`config.mk`:
```
export PLATFORM = ihp-sg13g2
export DESIGN_NAME = dispatch_stage_flat
export DESIGN_NICKNAME = d
export VERILOG_FILES = /design/src/rtl/dispatch_stage_pkg.sv /design/src/rtl/dispatch_stage_if.sv /design/src/rtl/dispatch_stage_producer_table.sv /design/src/rtl/dispatch_stage.sv /design/src/flat_wrapper.sv
export SDC_FILE = /design/constraint.sdc
export NUM_CORES = 1
export LEC_CHECK = 0
export BUFFER_PORTS_ARGS = -buffer_cell sg13g2_buf_2
export CAP_MARGIN = 20
export CORE_MARGIN = 20
export CORE_UTILIZATION = 50
export CTS_BUF_LIST = sg13g2_buf_2
export DETAILED_ROUTE_END_ITERATION = 8
export PLACE_DENSITY = 0.71
export SLEW_MARGIN = 20
export SYNTH_ARGS = -nofsm -noshare
export SYNTH_HDL_FRONTEND = slang
export SYNTH_SLANG_ARGS = --single-unit
```
`constraint.sdc`:
```
create_clock -name clk -period 6.2 [get_ports clk]
set_input_delay 0.31 -clock clk [delete_from_list [all_inputs] [get_ports clk]]
set_output_delay 0.31 -clock clk [all_outputs]
set_load 0.02 [all_outputs]
```
`src/rtl/dispatch_stage_pkg.sv`:
```
// Shared types and sizing for the dispatch stage and its producer table.
// Global RS slot = fu*RS_ENTRIES + entry.
package dispatch_stage_pkg;

    localparam int CORE_NUM_FUS    = 2;
    localparam int CORE_RS_ENTRIES = 8;
    localparam int CORE_NUM_PREGS  = 64;

    localparam int PREG_W    = $clog2(CORE_NUM_PREGS);
    localparam int FU_W      = $clog2(CORE_NUM_FUS);
    localparam int IDX_W     = $clog2(CORE_RS_ENTRIES);
    localparam int SLOT_W    = $clog2(CORE_RS_ENTRIES * CORE_NUM_FUS);
    localparam int NUM_SLOTS = CORE_RS_ENTRIES * CORE_NUM_FUS;

    typedef struct packed {
        logic              instr_valid;
        logic [7:0]        opcode;
        logic [PREG_W-1:0] dst_preg;
        logic [PREG_W-1:0] src1_preg;
        logic [PREG_W-1:0] src2_preg;
        logic [15:0]       imm;
    } disp_packet_t;

    typedef struct packed {
        logic              valid;
        logic [SLOT_W-1:0] slot;
    } producer_entry_t;

    function automatic logic [SLOT_W-1:0] make_slot(input logic [FU_W-1:0]  fu,
                                                    input logic [IDX_W-1:0] idx);
        return SLOT_W'(fu) * SLOT_W'(CORE_RS_ENTRIES) + SLOT_W'(idx);
    endfunction

endpackage

```
`src/rtl/dispatch_stage_if.sv`:
```
// Rename-side and scheduler-side signals of the dispatch stage.
// slave is the dispatch stage's view; master is the surrounding pipeline's view.
interface dispatch_stage_if #(
    parameter int NUM_FUS    = dispatch_stage_pkg::CORE_NUM_FUS,
    parameter int RS_ENTRIES = dispatch_stage_pkg::CORE_RS_ENTRIES,
    parameter int PERF_W     = 16
);
    localparam int FU_W      = $clog2(NUM_FUS);
    localparam int IDX_W     = $clog2(RS_ENTRIES);
    localparam int NUM_SLOTS = NUM_FUS * RS_ENTRIES;

    logic                               flush;
    logic                               in_valid;
    logic                               in_ready;
    dispatch_stage_pkg::disp_packet_t   in_pkt;
    logic [FU_W-1:0]                    in_fu_sel;
    logic [NUM_FUS-1:0]                 disp_valid;
    dispatch_stage_pkg::disp_packet_t   disp_pkt;
    logic [NUM_SLOTS-1:0]               dependency_mask;
    logic [NUM_FUS-1:0]                 rs_full;
    logic [NUM_FUS*IDX_W-1:0]           rs_entry_idx;
    logic [NUM_SLOTS-1:0]               global_ready_mask;
    logic [PERF_W-1:0]                  stall_count;

    modport master (
        output flush, in_valid, in_pkt, in_fu_sel, rs_full, rs_entry_idx, global_ready_mask,
        input  in_ready, disp_valid, disp_pkt, dependency_mask, stall_count
    );

    modport slave (
        input  flush, in_valid, in_pkt, in_fu_sel, rs_full, rs_entry_idx, global_ready_mask,
        output in_ready, disp_valid, disp_pkt, dependency_mask, stall_count
    );

endinterface

```
`src/rtl/dispatch_stage_producer_table.sv`:
```
// Per-preg record of the RS slot producing it: 2 async read ports, 1 write port, mask clear.
// A write beats a same-edge clear of the same entry; flush invalidates everything.
module producer_table
    import dispatch_stage_pkg::*;
#(
    parameter int NUM_PREGS = CORE_NUM_PREGS,
    parameter int NUM_SLOTS = CORE_NUM_FUS * CORE_RS_ENTRIES
) (
    input  logic                 clk,
    input  logic                 rst,
    input  logic                 i_flush,
    input  logic [NUM_SLOTS-1:0] i_clr_mask,
    input  logic                 i_wr_en,
    input  logic [PREG_W-1:0]    i_wr_addr,
    input  logic [SLOT_W-1:0]    i_wr_slot,
    input  logic [PREG_W-1:0]    i_rd0_addr,
    input  logic [PREG_W-1:0]    i_rd1_addr,
    output producer_entry_t      o_rd0,
    output producer_entry_t      o_rd1
);

    producer_entry_t r_tab [NUM_PREGS];

    always_ff @(posedge clk or posedge rst) begin
        if (rst) begin
            for (int i = 0; i < NUM_PREGS; i++) begin
                r_tab[i] <= '0;
            end
        end else if (i_flush) begin
            for (int i = 0; i < NUM_PREGS; i++) begin
                r_tab[i] <= '0;
            end
        end else begin
            for (int i = 0; i < NUM_PREGS; i++) begin
                if (r_tab[i].valid && i_clr_mask[r_tab[i].slot]) begin
                    r_tab[i].valid <= 1'b0;
                end
            end
            // Issued after the clears so the new producer survives a same-edge wakeup.
            if (i_wr_en) begin
                r_tab[i_wr_addr] <= '{valid: 1'b1, slot: i_wr_slot};
            end
        end
    end

    assign o_rd0 = r_tab[i_rd0_addr];
    assign o_rd1 = r_tab[i_rd1_addr];

endmodule

```
`src/rtl/dispatch_stage.sv`:
```
// Single-register dispatch stage: looks up source producers and strobes the selected scheduler.
// Full throughput; holds the packet stable while the target scheduler reports full.
module dispatch_stage
    import dispatch_stage_pkg::*;
#(
    parameter int NUM_FUS    = CORE_NUM_FUS,
    parameter int RS_ENTRIES = CORE_RS_ENTRIES,
    parameter int NUM_PREGS  = CORE_NUM_PREGS,
    parameter int PERF_W     = 16
) (
    input  logic             clk,
    input  logic             rst,
    dispatch_stage_if.slave  bus
);

    localparam int NUM_SLOTS = NUM_FUS * RS_ENTRIES;

    logic                  r_out_vld;
    disp_packet_t          r_out_pkt;
    logic [FU_W-1:0]       r_out_fu;
    logic [PERF_W-1:0]     r_stall_cnt;

    logic                  w_full_sel;
    logic                  w_accept;
    logic                  w_stall;
    logic                  w_load;
    logic                  w_wr_en;
    logic [IDX_W-1:0]      w_alloc_idx;
    producer_entry_t       w_src1;
    producer_entry_t       w_src2;
    logic [NUM_SLOTS-1:0]  w_dep_mask;
    logic [NUM_FUS-1:0]    w_disp_valid;

    assign w_full_sel  = bus.rs_full[r_out_fu];
    assign w_accept    = r_out_vld && !w_full_sel;
    assign w_stall     = r_out_vld && w_full_sel;
    assign w_load      = bus.in_valid && bus.in_ready;
    assign w_alloc_idx = bus.rs_entry_idx[r_out_fu*IDX_W +: IDX_W];
    assign w_wr_en     = w_accept && (r_out_pkt.dst_preg != '0);

    assign bus.in_ready        = !r_out_vld || w_accept;
    assign bus.disp_pkt        = r_out_pkt;
    assign bus.dependency_mask = w_dep_mask;
    assign bus.disp_valid      = w_disp_valid;
    assign bus.stall_count     = r_stall_cnt;

    always_ff @(posedge clk or posedge rst) begin
        if (rst) begin
            r_out_vld <= 1'b0;
            r_out_pkt <= '0;
            r_out_fu  <= '0;
        end else if (bus.flush) begin
            r_out_vld <= 1'b0;
        end else if (w_load) begin
            r_out_vld <= 1'b1;
            r_out_pkt <= bus.in_pkt;
            r_out_fu  <= bus.in_fu_sel;
        end else if (w_accept) begin
            r_out_vld <= 1'b0;
        end
    end

    // Performance counter survives flush so stalls across a mispredict stay visible.
    always_ff @(posedge clk or posedge rst) begin
        if (rst) begin
            r_stall_cnt <= '0;
        end else if (w_stall && (r_stall_cnt != '1)) begin
            r_stall_cnt <= r_stall_cnt + 1'b1;
        end
    end

    producer_table #(
        .NUM_PREGS (NUM_PREGS),
        .NUM_SLOTS (NUM_SLOTS)
    ) u_producer_table (
        .clk        (clk),
        .rst        (rst),
        .i_flush    (bus.flush),
        .i_clr_mask (bus.global_ready_mask),
        .i_wr_en    (w_wr_en),
        .i_wr_addr  (r_out_pkt.dst_preg),
        .i_wr_slot  (make_slot(r_out_fu, w_alloc_idx)),
        .i_rd0_addr (r_out_pkt.src1_preg),
        .i_rd1_addr (r_out_pkt.src2_preg),
        .o_rd0      (w_src1),
        .o_rd1      (w_src2)
    );

    // Ready-mask bypass covers the producer waking up in this very cycle.
    always_comb begin
        w_dep_mask = '0;
        if (w_src1.valid && (r_out_pkt.src1_preg != '0) && !bus.global_ready_mask[w_src1.slot]) begin
            w_dep_mask[w_src1.slot] = 1'b1;
        end
        if (w_src2.valid && (r_out_pkt.src2_preg != '0) && !bus.global_ready_mask[w_src2.slot]) begin
            w_dep_mask[w_src2.slot] = 1'b1;
        end
    end

    always_comb begin
        w_disp_valid = '0;
        if (w_accept) begin
            w_disp_valid[r_out_fu] = 1'b1;
        end
    end

    a_fu_legal: assert property (@(posedge clk) disable iff (rst)
        r_out_vld |-> (int'(r_out_fu) < NUM_FUS));

endmodule

```
`src/flat_wrapper.sv`:
```
// flat-port wrapper written by rule: the top's interface ports become plain ports
module dispatch_stage_flat import dispatch_stage_pkg::*;
#(
    parameter int NUM_FUS    = CORE_NUM_FUS,
    parameter int RS_ENTRIES = CORE_RS_ENTRIES,
    parameter int NUM_PREGS  = CORE_NUM_PREGS,
    parameter int PERF_W     = 16
)
  (clk, rst, bus_flush, bus_in_valid, bus_in_pkt, bus_in_fu_sel, bus_rs_full, bus_rs_entry_idx, bus_global_ready_mask, bus_in_ready, bus_disp_valid, bus_disp_pkt, bus_dependency_mask, bus_stall_count);
  dispatch_stage_if #(.NUM_FUS(NUM_FUS), .RS_ENTRIES(RS_ENTRIES), .PERF_W(PERF_W)) bus_i ();
  input  logic clk;
  input  logic rst;
  input wire logic [$bits(bus_i.flush)-1:0] bus_flush;
  input wire logic [$bits(bus_i.in_valid)-1:0] bus_in_valid;
  input wire logic [$bits(bus_i.in_pkt)-1:0] bus_in_pkt;
  input wire logic [$bits(bus_i.in_fu_sel)-1:0] bus_in_fu_sel;
  input wire logic [$bits(bus_i.rs_full)-1:0] bus_rs_full;
  input wire logic [$bits(bus_i.rs_entry_idx)-1:0] bus_rs_entry_idx;
  input wire logic [$bits(bus_i.global_ready_mask)-1:0] bus_global_ready_mask;
  output wire logic [$bits(bus_i.in_ready)-1:0] bus_in_ready;
  output wire logic [$bits(bus_i.disp_valid)-1:0] bus_disp_valid;
  output wire logic [$bits(bus_i.disp_pkt)-1:0] bus_disp_pkt;
  output wire logic [$bits(bus_i.dependency_mask)-1:0] bus_dependency_mask;
  output wire logic [$bits(bus_i.stall_count)-1:0] bus_stall_count;
  assign bus_i.flush = bus_flush;
  assign bus_i.in_valid = bus_in_valid;
  assign bus_i.in_pkt = bus_in_pkt;
  assign bus_i.in_fu_sel = bus_in_fu_sel;
  assign bus_i.rs_full = bus_rs_full;
  assign bus_i.rs_entry_idx = bus_rs_entry_idx;
  assign bus_i.global_ready_mask = bus_global_ready_mask;
  assign bus_in_ready = bus_i.in_ready;
  assign bus_disp_valid = bus_i.disp_valid;
  assign bus_disp_pkt = bus_i.disp_pkt;
  assign bus_dependency_mask = bus_i.dependency_mask;
  assign bus_stall_count = bus_i.stall_count;
  dispatch_stage #(.NUM_FUS(NUM_FUS), .RS_ENTRIES(RS_ENTRIES), .NUM_PREGS(NUM_PREGS), .PERF_W(PERF_W)) u_core (.clk(clk), .rst(rst), .bus(bus_i));
endmodule
```
==> results of run 1 <==
cell families after synthesis:
| kind of cell | count (synthesis) | synth area share (%) |
|---|---|---|
| flops | 377 | 33.89 |
| mux | 559 | 34.80 |
| xor+xnor | 14 | 0.3728 |
| buf+inv | 584 | 9.784 |
| compound gates | 432 | 7.495 |
| simple gates | 773 | 13.67 |
state kept, by name (all words and copies together) (netlist names):
| name | cells |
|---|---|
| u_core.r_out_fu | 1 |
| u_core.bus.disp_pkt | 43 |
| u_core.bus.stall_count | 16 |
| u_core.r_out_vld | 1 |
| u_core.u_producer_table.r_tab | 316 |
power by group:
group	internal [mW]	total, mW	switching [mW]
sequential	3.36	3.42	0.0683
combinational	0.672	1.37	0.698
clock	0.387	1.05	0.660
cell type report:
| class | count | area [µm²] | share of cell area, % |
|---|---|---|---|
| clock buffers | 113 | 1025 | 1.826 |
| clock inverters | 51 | 310.3 | 0.5528 |
| inverters | 16 | 94.35 | 0.1681 |
| multi-input cells | 1778 | 30700 | 54.70 |
| flip-flops and latches | 377 | 18470 | 32.90 |
| repair buffers | 658 | 5527 | 9.846 |
metal layers:
metal / up-vias / track usage [%]
Metal3: 1561 / 22.04
Metal2: 12240 / 29.98
Metal1: 11270 / -
Metal5: - / 0.06189
Metal4: 59 / 1.051
worst min path at each step:
| stage | to | startpoint |
|---|---|---|
| after floorplan | u_core.u_producer_table.r_tab[319] | u_core.u_producer_table.r_tab[319] |
| after detailed placement | u_core.bus.stall_count[11] | u_core.bus.stall_count[11] |
| after CTS | u_core.bus.stall_count[0] | bus_rs_full[0] |
| after global routing | u_core.u_producer_table.r_tab[117] | bus_rs_entry_idx[2] |
| final | u_core.bus.disp_pkt[21] | bus_in_valid |
| after global placement | u_core.bus.stall_count[12] | u_core.bus.stall_count[12] |
worst max-delay path: stages (launching register included):
cell and delay [ps]:
dfrbpq_1 280, buf_1 350, buf_1 330, buf_1 300, buf_1 330, mux4_1 240, inv_1 30, a221oi_1 160
nor4_1 70, o21ai_1 330, nand4_1 330, or4_1 270, o21ai_1 50, buf_2 140
stage by stage:
stage	hold WS, ps	instances
after floorplan	253.0	2739
final	128.1	2993
after global routing	1.116	2993
after detailed placement	290.9	2776
after global placement	279.6	2776
after CTS	28.99	2987
Yosys cell counts (23+ instances only):
master	n
buf_8	32
mux2_1	116
mux4_1	442
dfrbpq_1	377
nand2b_1	97
nor2_1	140
o21ai_1	230
nor2b_1	23
nand3_1	48
a21oi_1	154
buf_1	408
buf_2	101
nand3b_1	191
nand2_1	151
what timing repair did:
action	4_1_cts	5_1_grt
hold buffers	47	6
setup buffers	0	0
hold endpoints to repair	49	5
cells in the final DEF (no fill, tap or decap), drive strengths merged, types with 14 or more instances in the layout:
cell and n:
nor3 21, a221oi 14, nand2b 98, inv 67
nand4 20, mux4 442, dfrbpq 377, nand2 154
a22oi 21, a21oi 156, nand3b 191, and2 15
dlygate4sd3 53, nor2 141, nand3 48, o21ai 230
mux2 117, buf 718, nor2b 26
==> metrics, run 1 <==
worst-margin pin slew=between 1000 and 1500 ps; clock-pin slew on the worst setup and hold paths=around 60 ps; PortBufs=about 150; Crit Path Max Fanout=8; syn_nets=2811; DRC Markers=0; Area Growth Syn to Fin=2.979%; overall power=between 5 and 6 mW; status=complete, but fails checks; failing checks=max-fanout violations; Hold Vio Cnt, Final=0; Max H-tree Level=4; Metal2 wire length=62560 µm; Synth area leaders=dfrbpq_1 (34%), mux4_1 (31%), buf_1 (5.4%); initial antenna violation count=1; maxcap violations=0; Die Footprint=0.1370 mm²; R2R Path End=u_core.u_producer_table.r_tab[308]; largest net degree at the start of global routing=17; setup tns final=0 ps; GPL Wtd Cong=0.6053; Sink Count=377; diodes inserted=0; CP endpoint=bus_dependency_mask[5]; Main synth FF type=dfrbpq_1; # fillers=between 5000 and 6000; Crit path required time=5890 ps; max-fanout violation count=1; Avg WL per Cell=47.27 µm; unrepaired setup endpoints after global routing=false; WL Metal3=between 60000 and 70000 µm; final wirelength=141500 µm; VDD IR max=0.002975 V; Boundary Pins=150; Critical Path Sink Type=output pin; Worst Hold Class=input port to register; FF-to-FF Start=u_core.r_out_fu; via count=25130; fin util=~52%; clk buf depth=3; number of cells on the worst hold path=6; post-synth cell types=41; CP Launch Type=register; area leader, netlist=dfrbpq_1; minimum clock period=4204 ps; final worst setup slack=around 2000 ps; Final Cell Area=0.05613 mm²; first-pass GRT wire length=about 210000 µm; worst slack at placement=2802 ps; Crit Path Class=register to output pin; nets=3012; max-slew violation count=0; TritonCTS clock tree=done; clk_skew=49.45 ps; ANT nets after route=0; Metal4 Wirelength=11880 µm; share of post-route cells with drive strength above 1=9.723%; CTS resizes=0; mean post-synth cell area=19.90 µm²; Die W=roughly 370 µm; latest clock arrival within the worst-skew pair=just under 700 ps; Final Cycle Share=67.80%; core area=between 0.1 and 0.15 mm²; drt pass-1 iters=5; Cell Rows=86; starting density of the core=50.84%; YS warnings=1; Iter 0 DRT Violations=2274; CP Data Arrival Time=3890 ps; dpl cell area=0.05393 mm²; DR vias/cell=8.396; DP HPWL=109700 µm; leak pwr=about 3500 nW; global route total overflow=0; Synth top area share=33.89%; final setup vio count=0; Relative slew margins=41.05%; top sig layer=Metal5; Max Freq=approximately 0.24 GHz; PwrDens=104.1 mW/mm²; number of global-route vias before repair=24700; reg2reg path depth=9; post-synthesis cell area=approximately 0.055 mm²; die height=roughly 370 µm; Reg2Reg Setup Slack=3380 ps; Tapcells=0; #FFs+latches synth=~380; crit path from=u_core.bus.disp_pkt[16]; total CTS buffers=approximately 110; Post-Syn Instances=2739; Seq/Total Area, Yosys=33.89%; GRT Overall Usage=13.08%; Root Driver=buf_2
(Power assumes the default switching activity.)
==> run 2: changes to the inputs <==
PLACE_DENSITY = 0.68   (was 0.71)
clock period = 4.1 ns   (was 6.2 ns; I/O delays follow)
==> metrics, run 2 (same netlist as run 1, synthesis figures left out) <==
status=complete, but fails checks; failing checks=max-fanout violations; Reg with most FFs=u_core.u_producer_table.r_tab; maxcap violations=0; CP Data Arrival Time=3460 ps; PortBufs=149; Boundary Pins=150; DRC Markers=0; Max Freq=0.2730 GHz; Root Driver=buf_2; GPL Wtd Cong=0.6193; largest net degree at the start of global routing=17; nets=slightly above 3000; Hold Vio Cnt, Final=0; WL Metal3=65290 µm; most common cell after layout, fill and taps aside=buf_1; Cell Rows=86; final wirelength=141800 µm; # Post-CTS Setup Buffers=0; Final Cycle Share=89.34%; clock-pin slew on the worst setup and hold paths=90 ps; max-fanout violation count=1; Crit path required time=3890 ps; most frequent cells in the layout=buf_1 (462), mux4_1 (442), dfrbpq_1 (377); crit path from=u_core.bus.disp_pkt[18]; Worst Hold Launch=bus_global_ready_mask[3]; clk_skew=80.09 ps; # fillers=5574; clk buf depth=3; Largest register FFs=between 300 and 400; DR vias/cell=8.237; core area=0.1072 mm²; VDD IR max=0.002661 V; via count=25060; Relative slew margins=42.04%; leak pwr=3483 nW; Worst Hold Class=input port to register; Psw=2.124 mW; die height=370.2 µm; diodes inserted=0; Iter 0 DRT Violations=2086; DP HPWL=110100 µm; unrepaired setup endpoints after global routing=false; initial antenna violation count=1; starting density of the core=50.84%; share of post-route cells with drive strength above 1=9.957%; Tapcells=0; PwrDens=155.2 mW/mm²; P_int=approximately 6.7 mW; drt pass-1 iters=5; worst-margin pin slew=1453 ps; Area Growth Syn to Fin=4.357%; number of global-route vias before repair=roughly 25000; CTS resizes=0; TritonCTS clock tree=done; Sink Count=377; Crit Path Max Fanout=8; sequential share of power=58.6%; Crit Path Class=register to output pin; Avg WL per Cell=roughly 47 µm; total CTS buffers=106; minimum clock period=3663 ps; Clock power frac=17.8%; global route total overflow=0; fin util=53.06%; Die Footprint=0.1370 mm²; FF-to-FF Start=u_core.r_out_fu; final setup vio count=0; latest clock arrival within the worst-skew pair=700 ps; Metal4 Wirelength=9299 µm; first-pass GRT wire length=206100 µm; Net Sw Frac=24.05%; Metal2 wire length=roughly 66000 µm; GRT Overall Usage=13.06%; setup tns final=0 ps; Max H-tree Level=4; CP Launch Type=register; Die W=~370 µm; max-slew violation count=0; combinational share of power=23.7%; ANT nets after route=0; Critical Path Sink Type=output pin
==> run 2: final timing paths <==
check	to	slack [ps]	cells past startpoint
min	u_core.u_producer_table.r_tab[269]	120	5
min in group asynchronous	u_core.u_producer_table.r_tab[10]	320	4
min reg2reg	u_core.bus.stall_count[12]	300	1
max	bus_dependency_mask[5]	440	13
max in group asynchronous	u_core.u_producer_table.r_tab[84]	2630	9
max reg2reg	u_core.u_producer_table.r_tab[298]	1320	10
==> run 2: timing repair <==
action,in CTS,in global routing
endpoints found under the hold margin,80,34
setup endpoints to repair,0,0
hold buffers,58,34
==> run 2: power groups by stage <==
| stage | logic [mW] | registers (mW) | clock network (mW) |
|---|---|---|---|
| detailed placement | 1.98 | 5.25 | 0 |
| CTS | 2.02 | 5.17 | 1.55 |
| finish | 2.09 | 5.17 | 1.57 |
| floorplan | 1.58 | 5.29 | 0 |
| global route | 2.17 | 5.17 | 1.73 |
| global placement | 1.95 | 5.25 | 0 |
==> run 2: worst max-delay path, cell delays in order, from the launching register on <==
cell and delay, ps:
dfrbpq_1 400, buf_1 240, buf_1 210, buf_1 220
buf_1 190, mux4_1 160, and2_1 90, nor4_1 260
o21ai_1 150, nand4_1 140, nand4_1 280, or4_1 270
o21ai_1 60, buf_2 140
==> run 2: final cells by class <==
type | instances | area, µm² | share of cell area [%]
Clock buffer | 113 | 1025 | 1.802
Clock inverter | 49 | 312.1 | 0.5487
Inverter | 16 | 94.35 | 0.1659
Multi-Input combinational cell | 1778 | 30700 | 53.98
Sequential cell | 377 | 18470 | 32.47
Timing Repair Buffer | 710 | 6276 | 11.03
==> run 2: stage by stage <==
| step | std cells | cell area, µm² | power, mW | hold slack, ps | worst slack (ps) |
|---|---|---|---|---|---|
| global route | 3043 | 56880 | 9.071 | -10.01 | 231.3 |
| global placement | 2789 | 54040 | 7.194 | 280.8 | 1292 |
| finish | 3043 | 56880 | 8.829 | 118.4 | 436.9 |
| CTS | 3009 | 56320 | 8.738 | 20.08 | 503.5 |
| floorplan | 2739 | 54510 | 6.869 | 253.0 | 488.9 |
| detailed placement | 2789 | 54040 | 7.228 | 286.4 | 1245 |
==> run 2: metal layers <==
metal / up-vias / GRT usage, % / share of wire (%)
Metal1: 11380 / - / -
Metal2: 12360 / 30.71 / 47
Metal3: 1265 / 21.54 / 46
Metal4: 60 / 0.6114 / 6.6
Metal5: - / 0.2773 / 0.80
==> run 3: changes to the inputs <==
SYNTH_HIERARCHICAL = 1   (was default)
TNS_END_PERCENT = 30   (was default)
==> metrics, run 3 <==
Net Sw Frac=25.02%; GRT Overall Usage=13.29%; dpl cell area=0.05534 mm²; Max Freq=0.2851 GHz; Largest register FFs=320; Cells after DPL=just under 3000; drt pass-1 iters=5; diodes inserted=0; crit path from=u_core/bus.disp_pkt[16]; R2R Path End=u_core/u_producer_table/r_tab[180]; unrepaired setup endpoints after global routing=false; total CTS buffers=109; first-pass GRT wire length=about 220000 µm; setup tns final=0 ps; Crit path required time=approximately 3900 ps; nets=3223; via count=26660; CTS resizes=0; leak pwr=between 3000 and 4000 nW; Reg2Reg Setup Slack=1580 ps; top cells by count, synth=mux4_1 (484), nand2_1 (456), dfrbpq_1 (381), a21oi_1 (331), buf_2 (212); clk buf depth=3; post-synthesis cell area=0.05652 mm²; DR vias/cell=8.299; DP HPWL=around 120000 µm; Max H-tree Level=4; most common cell after layout, fill and taps aside=mux4_1; Clock power frac=between 15 and 20%; sequential share of power=57.0%; Die Footprint=between 0.1 and 0.15 mm²; Crit Path Max Fanout=7; Psw=2.298 mW; Main synth FF type=dfrbpq_1; final wirelength=between 150000 and 200000 µm; die height=roughly 380 µm; combinational share of power=25.3%; worst-margin pin slew=about 700 ps; Crit Path Class=register to output pin; number of cells on the worst hold path=5; Root Driver=buf_2; Die W=376.2 µm; P_int=6.883 mW; largest net degree at the start of global routing=17; Critical Path Sink Type=output pin; CP endpoint=bus_dependency_mask[2]; clock-pin slew on the worst setup and hold paths=approximately 60 ps; mean post-synth cell area=19.78 µm²; Final Cell Area=between 0.05 and 0.06 mm²; maxcap violations=0; reg2reg path depth=10; Seq/Total Area, Yosys=between 30% and 40%; max-slew violation count=0; core area=0.1118 mm²; Reg with most FFs=u_core/u_producer_table/r_tab; Metal2 wire length=64470 µm; Post-Syn Instances=2857; Iter 0 DRT Violations=~2400; TritonCTS clock tree=done; ANT nets after route=0; post-synth cell types=40; max-fanout violation count=1; Cell Rows=88; Final Cycle Share=85.54%; DRC Markers=0; CP Launch Type=register; PortBufs=~150; Worst Hold Class=input port to register; Tapcells=0; final setup vio count=0; starting density of the core=50.57%; #FFs+latches synth=around 380; minimum clock period=3507 ps; initial antenna violation count=1; status=complete, but fails checks; Synth top area share=between 30% and 40%; PwrDens=157.5 mW/mm²; FF-to-FF Start=u_core/bus.disp_pkt[30]; failing checks=max-fanout violations; Sink Count=381; Avg WL per Cell=46.99 µm; clk_skew=69.33 ps; Metal4 Wirelength=12250 µm; Relative slew margins=approximately 72%; latest clock arrival within the worst-skew pair=710 ps; # Post-CTS Setup Buffers=0; Area Growth Syn to Fin=3.178%; fin cells=about 3200; Synth area leaders=dfrbpq_1 (33%), mux4_1 (33%), nand2_1 (5.9%); # hold bufs at CTS=61; share of post-route cells with drive strength above 1=13.13%; Hold Vio Cnt, Final=0; WL Metal3=~73000 µm; GPL Wtd Cong=0.6159; area leader, netlist=dfrbpq_1; syn_nets=2929; number of global-route vias before repair=~26000; global route total overflow=0; top-count cell post-synth=mux4_1; YS warnings=5; VDD IR max=between 0.003 and 0.004 V; CP Data Arrival Time=roughly 3300 ps; most frequent cells in the layout=mux4_1 (484), nand2_1 (456), buf_1 (437); Boundary Pins=150
==> run 3: cell types whose count changed after synthesis, sizes merged, moves of 18 or more <==
cell | previous run | this run
nand2 | 154 | 505
nand3b | 191 | 16
nand2b | 98 | 71
inv | 16 | 43
a21oi | 156 | 338
nor2 | 141 | 123
buf | 568 | 501
nand3 | 48 | 25
o21ai | 230 | 143
mux2 | 117 | 75
mux4 | 442 | 484
==> run 3: layout make-up <==
class	count	area [µm²]
Fill cell	5945	53450
Clock buffer	113	1025
Sequential cell	381	18660
Inverter	43	246.8
Timing Repair Buffer	684	6116
Multi-Input combinational cell	1932	31900
Clock inverter	60	364.7
==> run 3: worst min path at each step <==
stage / endpoint / from / slack (ps)
6_report: u_core/u_producer_table/r_tab[56] / bus_rs_entry_idx[4] / 80
5_1_grt: u_core/bus.disp_pkt[41] / bus_in_pkt[41] / -6
4_1_cts: u_core/bus.disp_pkt[32] / bus_in_valid / 1
3_5_place_dp: u_core/bus.stall_count[6] / u_core/bus.stall_count[6] / 300
3_3_place_gp: u_core/bus.stall_count[6] / u_core/bus.stall_count[6] / 280
2_1_floorplan: u_core/r_out_vld / bus_flush / 260
==> run 3: kinds of logic after synthesis <==
kind of cell	Yosys count	synth area share, %
simple gates	857	12.82
flops	381	33.02
mux	559	35.06
xor+xnor	5	0.1284
compound gates	511	8.425
buf+inv	544	10.54
==> run 3: per-stage QoR <==
step           power (mW)  hold WS, ps  worst slack (ps)  util (%)
2_1_floorplan       7.122        257.7             964.5         -
3_3_place_gp        7.452        283.7              1491     49.52
3_5_place_dp        7.492        296.0              1380     49.52
4_1_cts             9.059        1.245             623.2     51.65
5_1_grt             9.420       -5.682             363.8     52.18
6_report            9.185        81.88             592.7     52.18
==> run 3: worst max-delay path: stages (launching register included) <==
cell	delay, ps
dfrbpq_1	390
buf_1	340
buf_1	330
mux4_1	250
or3_1	90
a21oi_1	60
nor4_1	280
a21o_1	270
nor2b_1	260
nand4_1	150
o21ai_1	80
buf_2	140
==> run 3: metal layers <==
layer / share of wire, % / global-route usage [%]
Metal2: 43 / 29.10
Metal3: 48 / 23.29
Metal4: 8.1 / 1.094
Metal5: 0.88 / 0.2317
==> run 3: power by group through the flow <==
stage	combinational [mW]	sequential, mW	clock [mW]
floorplan	1.78	5.34	0
global placement	2.15	5.30	0
detailed placement	2.18	5.31	0
CTS	2.24	5.22	1.60
global route	2.41	5.23	1.78
finish	2.33	5.23	1.63
